==> src/rtl/online_to_binary_converter.sv <==
// On-the-fly converter: MSD-first radix-2 signed digits -> (NDIGITS+1)-bit two's-complement word.
// Optional OTFC_ZERO_FLAG_EN adds a registered res_zero flag alongside res.
module online_to_binary_converter #(
  parameter int NDIGITS = 8,
  parameter int CNT_W   = 4
) (
  input  logic               clk,
  input  logic               syn_reset,
  input  logic [1:0]         digit,
  input  logic               digit_vld,
  output logic               digit_rdy,
  output logic [NDIGITS:0]   res,
  output logic               res_vld,
`ifdef OTFC_ZERO_FLAG_EN
  output logic               res_zero,
`endif
  input  logic               res_rdy
);

  localparam logic [CNT_W-1:0]   CNT_LAST = CNT_W'(NDIGITS - 1);
  localparam logic [NDIGITS:0]   ONE      = (NDIGITS+1)'(1);
  localparam logic [NDIGITS:0]   ALL_ONES = '1;

  typedef enum logic [1:0] {
    COLLECT = 2'b01,
    DONE    = 2'b10
  } state_t;

  state_t             state, state_nxt;
  logic [CNT_W-1:0]   cnt, cnt_nxt;
  logic [NDIGITS:0]   q, q_nxt, q_upd;
  logic [NDIGITS:0]   qm, qm_nxt, qm_upd;
  logic [NDIGITS:0]   res_nxt;
  logic               res_vld_nxt;
`ifdef OTFC_ZERO_FLAG_EN
  logic               res_zero_nxt;
`endif

  // Q/QM pair: QM tracks Q-1, so a -1 digit selects from QM instead of borrowing.
  always_comb begin
    q_upd  = q << 1;
    qm_upd = (qm << 1) | ONE;
    case (digit)
      2'b10: begin
        q_upd  = (q << 1) | ONE;
        qm_upd = q << 1;
      end
      2'b01: begin
        q_upd  = (qm << 1) | ONE;
        qm_upd = qm << 1;
      end
      default: ;
    endcase
  end

  always_comb begin
    state_nxt   = state;
    cnt_nxt     = cnt;
    q_nxt       = q;
    qm_nxt      = qm;
    res_nxt     = res;
    res_vld_nxt = res_vld;
    digit_rdy   = 1'b0;
`ifdef OTFC_ZERO_FLAG_EN
    res_zero_nxt = res_zero;
`endif
    case (state)
      COLLECT: begin
        digit_rdy = 1'b1;
        if (digit_vld) begin
          q_nxt   = q_upd;
          qm_nxt  = qm_upd;
          cnt_nxt = cnt + CNT_W'(1);
          if (cnt == CNT_LAST) begin
            res_nxt     = q_upd;
            res_vld_nxt = 1'b1;
            cnt_nxt     = '0;
            state_nxt   = DONE;
`ifdef OTFC_ZERO_FLAG_EN
            res_zero_nxt = (q_upd == '0);
`endif
          end
        end
      end
      DONE: begin
        if (res_vld && res_rdy) begin
          res_vld_nxt = 1'b0;
          q_nxt       = '0;
          qm_nxt      = ALL_ONES;
          state_nxt   = COLLECT;
        end
      end
      default: begin
        state_nxt   = COLLECT;
        cnt_nxt     = '0;
        q_nxt       = '0;
        qm_nxt      = ALL_ONES;
        res_nxt     = '0;
        res_vld_nxt = 1'b0;
`ifdef OTFC_ZERO_FLAG_EN
        res_zero_nxt = 1'b0;
`endif
      end
    endcase
  end

  always_ff @(posedge clk) begin
    if (syn_reset) begin
      state    <= COLLECT;
      cnt      <= '0;
      q        <= '0;
      qm       <= ALL_ONES;
      res      <= '0;
      res_vld  <= 1'b0;
`ifdef OTFC_ZERO_FLAG_EN
      res_zero <= 1'b0;
`endif
    end else begin
      state    <= state_nxt;
      cnt      <= cnt_nxt;
      q        <= q_nxt;
      qm       <= qm_nxt;
      res      <= res_nxt;
      res_vld  <= res_vld_nxt;
`ifdef OTFC_ZERO_FLAG_EN
      res_zero <= res_zero_nxt;
`endif
    end
  end

endmodule

==> config.mk <==
export PLATFORM = asap7
export DESIGN_NAME = online_to_binary_converter
export DESIGN_NICKNAME = d
export VERILOG_FILES = /design/src/rtl/online_to_binary_converter.sv
export SDC_FILE = /design/constraint.sdc
export NUM_CORES = 1
export LEC_CHECK = 0
export ABC_AREA = 0
export BUFFER_PORTS_ARGS = -buffer_cell BUFx2_ASAP7_75t_R
export CAP_MARGIN = 5
export CORE_ASPECT_RATIO = 0.6
export CORE_MARGIN = 1
export CORE_UTILIZATION = 57
export CORNER = BC
export DETAILED_ROUTE_END_ITERATION = 8
export GPL_TIMING_DRIVEN = 0
export PLACE_DENSITY = 0.76
export SLEW_MARGIN = 20
export SYNTH_ARGS = -nofsm -noshare
export SYNTH_HDL_FRONTEND = slang
export SYNTH_SLANG_ARGS = --single-unit
export TNS_END_PERCENT = 1
==> constraint.sdc <==
# times in ps, capacitances in fF
create_clock -name clk -period 390 [get_ports clk]
set_clock_uncertainty 10 [all_clocks]
set_input_delay 78 -clock clk [delete_from_list [all_inputs] [get_ports clk]]
set_output_delay 78 -clock clk [all_outputs]
set_load 3 [all_outputs]
==> results.cfg, run 1 <==
[outcome]
status = complete, no violations

[timing]
final.min_clock_period_ps = 258
slew_violations = 0
slew_headroom_pct = 84.4
rsz0062_at_grt = false
fin_ws_ps = 132
tightest_slew_ps = 49.9
period_share_pct = 66.1
fin_tns_setup_ps = 0
setup_viol = 0
hold_violations = 0
timing.fmax_mhz = 3880

[setup_path]
path_class = reg -> out
cp_max_fo = 9
worstSetupStartpointType = flop
endpoint_kind = output pin
reg2reg_depth = 7
rr_endpoint = res[7]
arrival_ps = 170
rr_startpoint = res_vld
critical_path_required_ps = 302
r2r_setup_slack_ps = 186

[layout]
layout-drive-gt1-share_pct = 26.0
syn2layout_area_growth_pct = 11.6
n_antenna_cell = 0
final_nets = 198

[min_path]
worstHoldStart = qm[7]
hold_path.class = reg -> reg
hold_depth = 1
hold_end = qm[7]

[floorplanning]
die_area_um2 = 68.9
core_area_um2 = 36.7
start_util_pct = 60.7
ios = 17
die_x_um = 10.1
die_y_um = 6.84
rows = 17

[clocking]
cts-buffers-inserted = 5
clock_latency_ps = 36
clockBufferDepth = 2
hold_buffers = 0
cts-htree-levels = 2
root_buffer = BUFx2
cts_tree = done
clkTransAtPathRegs_ps = 21
cts-resized-gates = 0
cts_setup_buffers = 0
clock-sinks = 31

[power]
leakagePower_uw = 0.0156
power.density_nw_per_um2 = 9780
max-vdd-ir-drop_v = 0.00241

[placed_design]
pre_cts_ws_ps = 151
portBuffers = 12
globalplace.congestion = 0.547
hpwl_um = 287

[yosys]
seq_area_frac_synth_pct = 40.6
ys_ff_latch = 31
synth_cells = 173
synth.avg_cell_area_um2 = 0.129
ys_dominant_reg_cell = DFFHQNx1
yosysUniqueCellTypes = 28
synth.most_common_cell = DFFHQNx1
synthArstFlopShare_pct = 0
netlist_top_cells_area = DFFHQNx1 41%, AND3x1 9.8%, AO21x1 7.1%
synth_xor_area_share_pct = 0.720
synthSimpleGateAreaFrac_pct = 21.9
synth_largest_area_cell = DFFHQNx1
synth_nets = 179
ys_top_cells_by_count = 31 x DFFHQNx1, 25 x AND3x1, 22 x INVx1, 18 x AO21x1, 10 x OA21x2
synth_top_area_share_pct = 40.6
synth_compound_area_share_pct = 27.9
synth_comb_area_leader = compound AO/OA/AOI/OAI gates
synth_area_um2 = 22.3
yosys_warnings = 1
synth-adder-area-share_pct = 0

[grt]
track_usage_pct = 7.18
first_global_vias = 1488
grt_pass1_wl_um = 641
overflow = 0
grt_max_degree = 11

[route]
viasPerCell = 7.20
first_iter_violations = 50
ant_nets = 0
remaining_drc_errors = 0
routedWlPerCell_um = 1.65
firstDrtPassIters = 4
finalWirelength_um = 373
vias = 1627

[job]
maxCapViolCount = 0
## worst max-delay path, stage by stage (launching register included)
cell and delay (ps):
DFFHQNx1 48, INVx1 15, NAND2x1 25, INVx2 21, BUFx2 23
## per-stage QoR
step                      instances  util [%]  instance area (um^2)  total power [uW]  hold slack (ps)
after detailed placement        219      65.8                  24.1               167             26.5
after global placement          219      65.8                  24.1               167             25.6
after floorplan                 173         -                  22.3               164             24.3
after global routing            226      67.8                  24.9               249             28.7
final                           226      67.8                  24.9               243             26.9
after CTS                       226      67.8                  24.9               244             26.7
## how the worst max path moves through the flow
stage,depth (start not counted),start,slack [ps],endpoint
CTS,4,state[0],132,digit_rdy
finish,4,state[0],132,digit_rdy
global route,4,state[0],125,digit_rdy
floorplan,7,digit_vld,158,res[8]
detailed placement,7,digit_vld,151,res[5]
global placement,7,digit_vld,151,res[7]
## layout make-up
| type | count | area (um^2) |
|---|---|---|
| timing repair buffer | 12 | 0.875 |
| inverter | 25 | 1.15 |
| tap | 34 | 0.991 |
| sequential | 31 | 9.04 |
| clock buffer | 7 | 0.714 |
| multi-input combinational | 110 | 11.3 |
| fill | 197 | 11.8 |
| buffer | 7 | 0.831 |
## placed cells by master, fill, tap and decap left out, drive strengths merged
master,instances
DFFHQN,31
BUF,26
AND3,25
INV,25
AO21,19
OA21,10
NOR2,10
AOI21,9
AOI22,7
NAND2,6
OAI22,6
AND2,5
OR3,4
AO32,3
OA211,2
AND4,1
NOR3,1
NAND3,1
XOR2,1
## registers in the layout (all words and copies together) (netlist names)
signal,cells
cnt,4
q,8
qm,8
res,9
res_vld,1
state,1
## where the power goes
group          internal, uW  switching, uW
Clock                  40.6           39.8
Combinational          14.3           17.8
Sequential              125           5.09
## cells by family after synthesis
| kind of cell | Yosys count |
|---|---|
| xor gates and xnor gates | 1 |
| and+or+nand+nor | 53 |
| buffers and inverters | 32 |
| AOI/OAI and AO/OA | 56 |
| DFF | 31 |
## metal layers
metal | vias up | track usage [%] | wire length, um
M1 | 633 | - | -
M2 | 858 | 17.7 | 151
M3 | 121 | 12.2 | 163
M4 | 15 | 3.44 | 50
M5 | 0 | 2.13 | 8
M6 | 0 | 0 | 0
M7 | - | 0 | 0
Power figures use the tool's default switching activity.
==> run 2, diff against run 1 <==
--- a/config.mk
+++ b/config.mk
@@ -5,7 +5,7 @@
 export SDC_FILE = /design/constraint.sdc
 export NUM_CORES = 1
 export LEC_CHECK = 0
-export ABC_AREA = 0
+export ABC_AREA = 1
 export BUFFER_PORTS_ARGS = -buffer_cell BUFx2_ASAP7_75t_R
 export CAP_MARGIN = 5
 export CORE_ASPECT_RATIO = 0.6
@@ -14,7 +14,7 @@
 export CORNER = BC
 export DETAILED_ROUTE_END_ITERATION = 8
 export GPL_TIMING_DRIVEN = 0
-export PLACE_DENSITY = 0.76
+export PLACE_DENSITY = 0.75
 export SLEW_MARGIN = 20
 export SYNTH_ARGS = -nofsm -noshare
 export SYNTH_HDL_FRONTEND = slang
==> constraint.sdc (replaced) <==
# times in ps, capacitances in fF
create_clock -name clk -period 250 [get_ports clk]
set_clock_uncertainty 10 [all_clocks]
set_input_delay 50 -clock clk [delete_from_list [all_inputs] [get_ports clk]]
set_output_delay 50 -clock clk [all_outputs]
set_load 3 [all_outputs]
==> run 2 against run 1 <==
Against the previous run:
- sequential cell count did not move
- via count rose by 7.7%
- sequential power rose by 55%
- worst setup slack got worse by 89 ps
- critical path depth fell by 1
- largest power group unchanged
- highest routed layer unchanged
==> results.cfg, run 2 <==
[outcome]
status = complete, no violations

[yosys]
synthArstFlopShare_pct = 0
ys_top_cells_by_count = 35 x OAI21x1, 32 x AOI21x1, 31 x DFFHQNx1, 31 x INVx1, 24 x NAND2x1
yosys_warnings = 1
synth_area_um2 = 27.6
synth_nets = 225
synth_compound_area_share_pct = 30.5
synth_cells = 219
synthSimpleGateAreaFrac_pct = 25.1
yosysUniqueCellTypes = 23
synth.most_common_cell = OAI21x1
seq_area_frac_synth_pct = 32.7
synth_comb_area_leader = compound AO/OA/AOI/OAI gates
netlist_top_cells_area = DFFHQNx1 33%, OAI21x1 15%, AOI21x1 14%
synth_xor_area_share_pct = 0
synth.avg_cell_area_um2 = 0.126
synth-adder-area-share_pct = 0
ys_ff_latch = 31
ys_dominant_reg_cell = DFFHQNx1
synth_largest_area_cell = DFFHQNx1
synth_top_area_share_pct = 32.7

[floorplanning]
core_area_um2 = 46.0
die_x_um = 11.0
ios = 17
rows = 19
die_y_um = 7.39
start_util_pct = 60.1
die_area_um2 = 81.3

[clocking]
cts_setup_buffers = 0
clockBufferDepth = 2
hold_buffers = 0
cts-buffers-inserted = 5
root_buffer = BUFx2
cts-resized-gates = 0
cts-htree-levels = 2
clkTransAtPathRegs_ps = 22
clock_latency_ps = 37
clock-sinks = 31
cts_tree = done

[setup_path]
arrival_ps = 146
cp_max_fo = 4
worstSetupStartpointType = flop
rr_startpoint = state[0]
r2r_setup_slack_ps = 55
reg2reg_depth = 8
path_class = reg -> out
endpoint_kind = output pin
rr_endpoint = qm[6]
critical_path_required_ps = 190

[timing]
rsz0062_at_grt = false
final.min_clock_period_ps = 206
slew_violations = 0
tightest_slew_ps = 65.0
setup_viol = 0
timing.fmax_mhz = 4840
slew_headroom_pct = 79.7
fin_tns_setup_ps = 0
hold_violations = 0
period_share_pct = 82.6

[layout]
layout_common_cells = 35 x OAI21x1, 32 x AOI21x1, 31 x INVx1, 31 x DFFHQNx1, 24 x NAND2x1
syn2layout_area_growth_pct = 10.4
regMostFlops = res
layout-drive-gt1-share_pct = 24.0
n_antenna_cell = 0
largest_registers = res x9, q x8, qm x8
largest_reg_flops = 9
layout.cells.most_common = OAI21x1
final_nets = 247

[placed_design]
hpwl_um = 344
globalplace.congestion = 0.513
portBuffers = 15

[grt]
grt_max_degree = 11
overflow = 0
first_global_vias = 1761
track_usage_pct = 7.43
grt_pass1_wl_um = 771

[power]
leakagePower_uw = 0.0185
power_uw = 409
max-vdd-ir-drop_v = 0.00459
power.density_nw_per_um2 = 13400

[route]
remaining_drc_errors = 0
first_iter_violations = 24
vias = 1752
ant_nets = 0
routedWlPerCell_um = 1.51
viasPerCell = 6.26
firstDrtPassIters = 3
finalWirelength_um = 424

[min_path]
hold_depth = 3
hold_path.class = in -> reg
worstHoldStart = res_rdy
hold_end = state[0]

[job]
maxCapViolCount = 0
run 2: cell count changes after synthesis, moves of 9 or more:
cell | before | now
NOR2x1 | 9 | 22
AO21x1 | 18 | 7
NOR2x2 | 1 | 10
OAI21x1 | 0 | 35
NAND2x1 | 6 | 24
AND3x1 | 25 | 1
AOI21x1 | 9 | 32
OA21x2 | 10 | 0
INVx1 | 22 | 31
run 2: per-layer routing:
layer | vias up | wire (um) | global-route usage [%]
M1 | 730 | - | -
M2 | 935 | 191 | 17.7
M3 | 73 | 191 | 13.7
M4 | 14 | 33 | 3.09
M5 | 0 | 9 | 1.79
M6 | 0 | 0 | 0
M7 | - | 0 | 0
run 2: worst max-delay path: stages, from the launching register on:
cell      delay, ps
DFFHQNx1         56
INVx4            14
NOR2x1           16
BUFx2            23
run 2: area by class of cell:
cell class                      count  area [um^2]
Inverter                           37         1.85
Sequential cell                    31         9.04
Tap cell                           38         1.11
Timing Repair Buffer               15         1.09
Fill cell                         256         15.5
Buffer                             10         1.40
Multi-Input combinational cell    141         15.4
Clock buffer                        8        0.671
run 2: cells by family (layout without fill, tap and decap cells):
group           Yosys count  in the layout
compound gates           74             74
simple gates             67             67
flops                    31             31
buf+inv                  47             70
run 2: worst max-delay path by stage:
stage | endpoint | start | depth (start not counted) | slack [ps]
after floorplan | qm[1] | res_vld | 7 | 66
after global placement | res[4] | digit[1] | 7 | 49
after detailed placement | res[4] | digit[1] | 7 | 48
after CTS | digit_rdy | res_vld | 3 | 44
after global routing | digit_rdy | res_vld | 3 | 38
final | digit_rdy | res_vld | 3 | 44
run 2: per-stage QoR:
step	cell area [um^2]	util [%]	hold WS [ps]	cells	setup slack, ps
finish	30.5	66.4	21.0	280	43.6
global route	30.5	66.4	20.1	280	38.2
CTS	30.5	66.4	20.9	280	43.9
detailed placement	29.8	64.9	24.9	272	47.5
global placement	29.8	64.9	23.8	272	49.2
floorplan	27.6	-	22.8	219	65.6
run 2: where the power goes:
group,leakage [uW],switching [uW],internal [uW]
Sequential,0.00480,5.21,196
Clock,0.000435,67.1,51.1
Combinational,0.0133,58.5,30.1
Total,0.0185,131,278
==> run 3, diff against run 2 <==
==> constraint.sdc (replaced) <==
# times in ps, capacitances in fF
create_clock -name clk -period 190 [get_ports clk]
set_clock_uncertainty 10 [all_clocks]
set_input_delay 38 -clock clk [delete_from_list [all_inputs] [get_ports clk]]
set_output_delay 38 -clock clk [all_outputs]
set_load 3 [all_outputs]
==> run 3 against run 2 <==
Against the previous run:
- utilization up 1.2 points
- global-route usage about the same
- total power up 32%
- non-clock buffer count up 6
- first-iteration DRC count up 42%
- via count up 2.9%
- sequential cell count unchanged
- clock power up 31%
- critical path type unchanged
- design area up 1.9%
- routed wire length up 2.4%
==> results.cfg, run 3 (synthesis gave the netlist of run 2 again) <==
[setup_path]
endpoint_kind = output pin
crit_path_start = res_vld
reg2reg_depth = 8
path_class = reg -> out
rr_endpoint = qm[2]
worstSetupStartpointType = flop
r2r_setup_slack_ps = 6
critPathCapture = digit_rdy
cp_max_fo = 4
arrival_ps = 140
rr_startpoint = state[0]
critical_path_required_ps = 142

[timing]
setup_viol = 0
tightest_slew_ps = 65.2
slew_headroom_pct = 79.6
timing.fmax_mhz = 5320
final.min_clock_period_ps = 188
period_share_pct = 98.9
slew_violations = 0
rsz0062_at_grt = true
hold_violations = 0

[placed_design]
portBuffers = 15
placed_area_um2 = 29.8
hpwl_um = 344
dp_cells = 272
globalplace.congestion = 0.513

[clocking]
clock_latency_ps = 37
clockBufferDepth = 2
cts_tree = done
cts-htree-levels = 2
root_buffer = BUFx2
hold_buffers = 0
clkTransAtPathRegs_ps = 22
cts-buffers-inserted = 5
clock-sinks = 31

[route]
finalWirelength_um = 434
routedWlPerCell_um = 1.52
vias = 1803
first_iter_violations = 34
viasPerCell = 6.30
ant_nets = 0
remaining_drc_errors = 0
firstDrtPassIters = 3

[floorplanning]
start_util_pct = 60.1
ios = 17
die_y_um = 7.39
core_area_um2 = 46.0
rows = 19
die_area_um2 = 81.3
die_x_um = 11.0

[layout]
final_nets = 253
largest_reg_flops = 9
regMostFlops = res
layout-drive-gt1-share_pct = 26.6
layout.cells.most_common = OAI21x1
fin_cells = 286
n_antenna_cell = 0
syn2layout_area_growth_pct = 12.4
layout_common_cells = 35 x OAI21x1, 32 x AOI21x1, 31 x INVx1, 29 x DFFHQNx1, 24 x NAND2x1
final_area_um2 = 31.1
largest_registers = res x9, q x8, qm x8

[grt]
grt_pass1_wl_um = 774
track_usage_pct = 7.43
grt_max_degree = 11
first_global_vias = 1766
overflow = 0

[job]
maxCapViolCount = 0

[power]
leakagePower_uw = 0.0191
max-vdd-ir-drop_v = 0.00601
power.density_nw_per_um2 = 17400

[min_path]
hold_path.class = in -> reg

[outcome]
status = complete, no violations
==> run 3: how the worst min path moves through the flow <==
stage,from,endpoint,depth (start not counted)
finish,res_rdy,state[0],3
global route,res_rdy,state[0],3
CTS,res_rdy,state[0],3
detailed placement,cnt[3],cnt[3],1
global placement,cnt[3],cnt[3],1
floorplan,cnt[3],cnt[3],1
==> run 3: through the flow <==
stage	worst slack, ps	util, %	TNS, ps	total power [uW]	hold WS, ps
2_1_floorplan	5.57	-	0	380	22.8
3_3_place_gp	-1.94	64.9	-10.0	390	23.8
3_5_place_dp	-4.22	64.9	-28.5	392	24.9
4_1_cts	1.21	66.5	0	539	11.2
5_1_grt	-2.88	67.6	-7.48	556	10.7
6_report	2.01	67.6	0	541	11.8
==> run 3: repair_timing <==
| item | in CTS | in global routing |
|---|---|---|
| pin swaps | 0 | 1 |
| setup endpoints to repair | 7 | 11 |
| setup buffers | 0 | 6 |
| gates resized for setup | 3 | 0 |
==> run 3: worst max-delay path: stages (launching register included) <==
cell	delay [ps]
DFFHQNx2	55
INVx4	12
NOR2x1	15
BUFx3	20
==> run 3: metal layers <==
layer,vias to the layer above,global-route usage (%),wire length (um)
M6,0,0,0
M2,972,17.6,192
M5,0,1.79,8
M1,742,-,-
M7,-,0,0
M3,77,13.8,198
M4,12,3.09,34
==> run 3: layout make-up <==
class                      count  area, um^2
multi-input combinational    141        15.4
fill                         255        14.9
sequential                    31        9.07
inverter                      37        1.85
timing repair buffer          21        1.63
buffer                        10        1.40
tap                           38        1.11
clock buffer                   8       0.671
==> run 3: power breakdown <==
group | internal (uW) | switching, uW
logic | 42.1 | 77.8
clock network | 67.3 | 88.1
registers | 258 | 6.89
total | 368 | 173
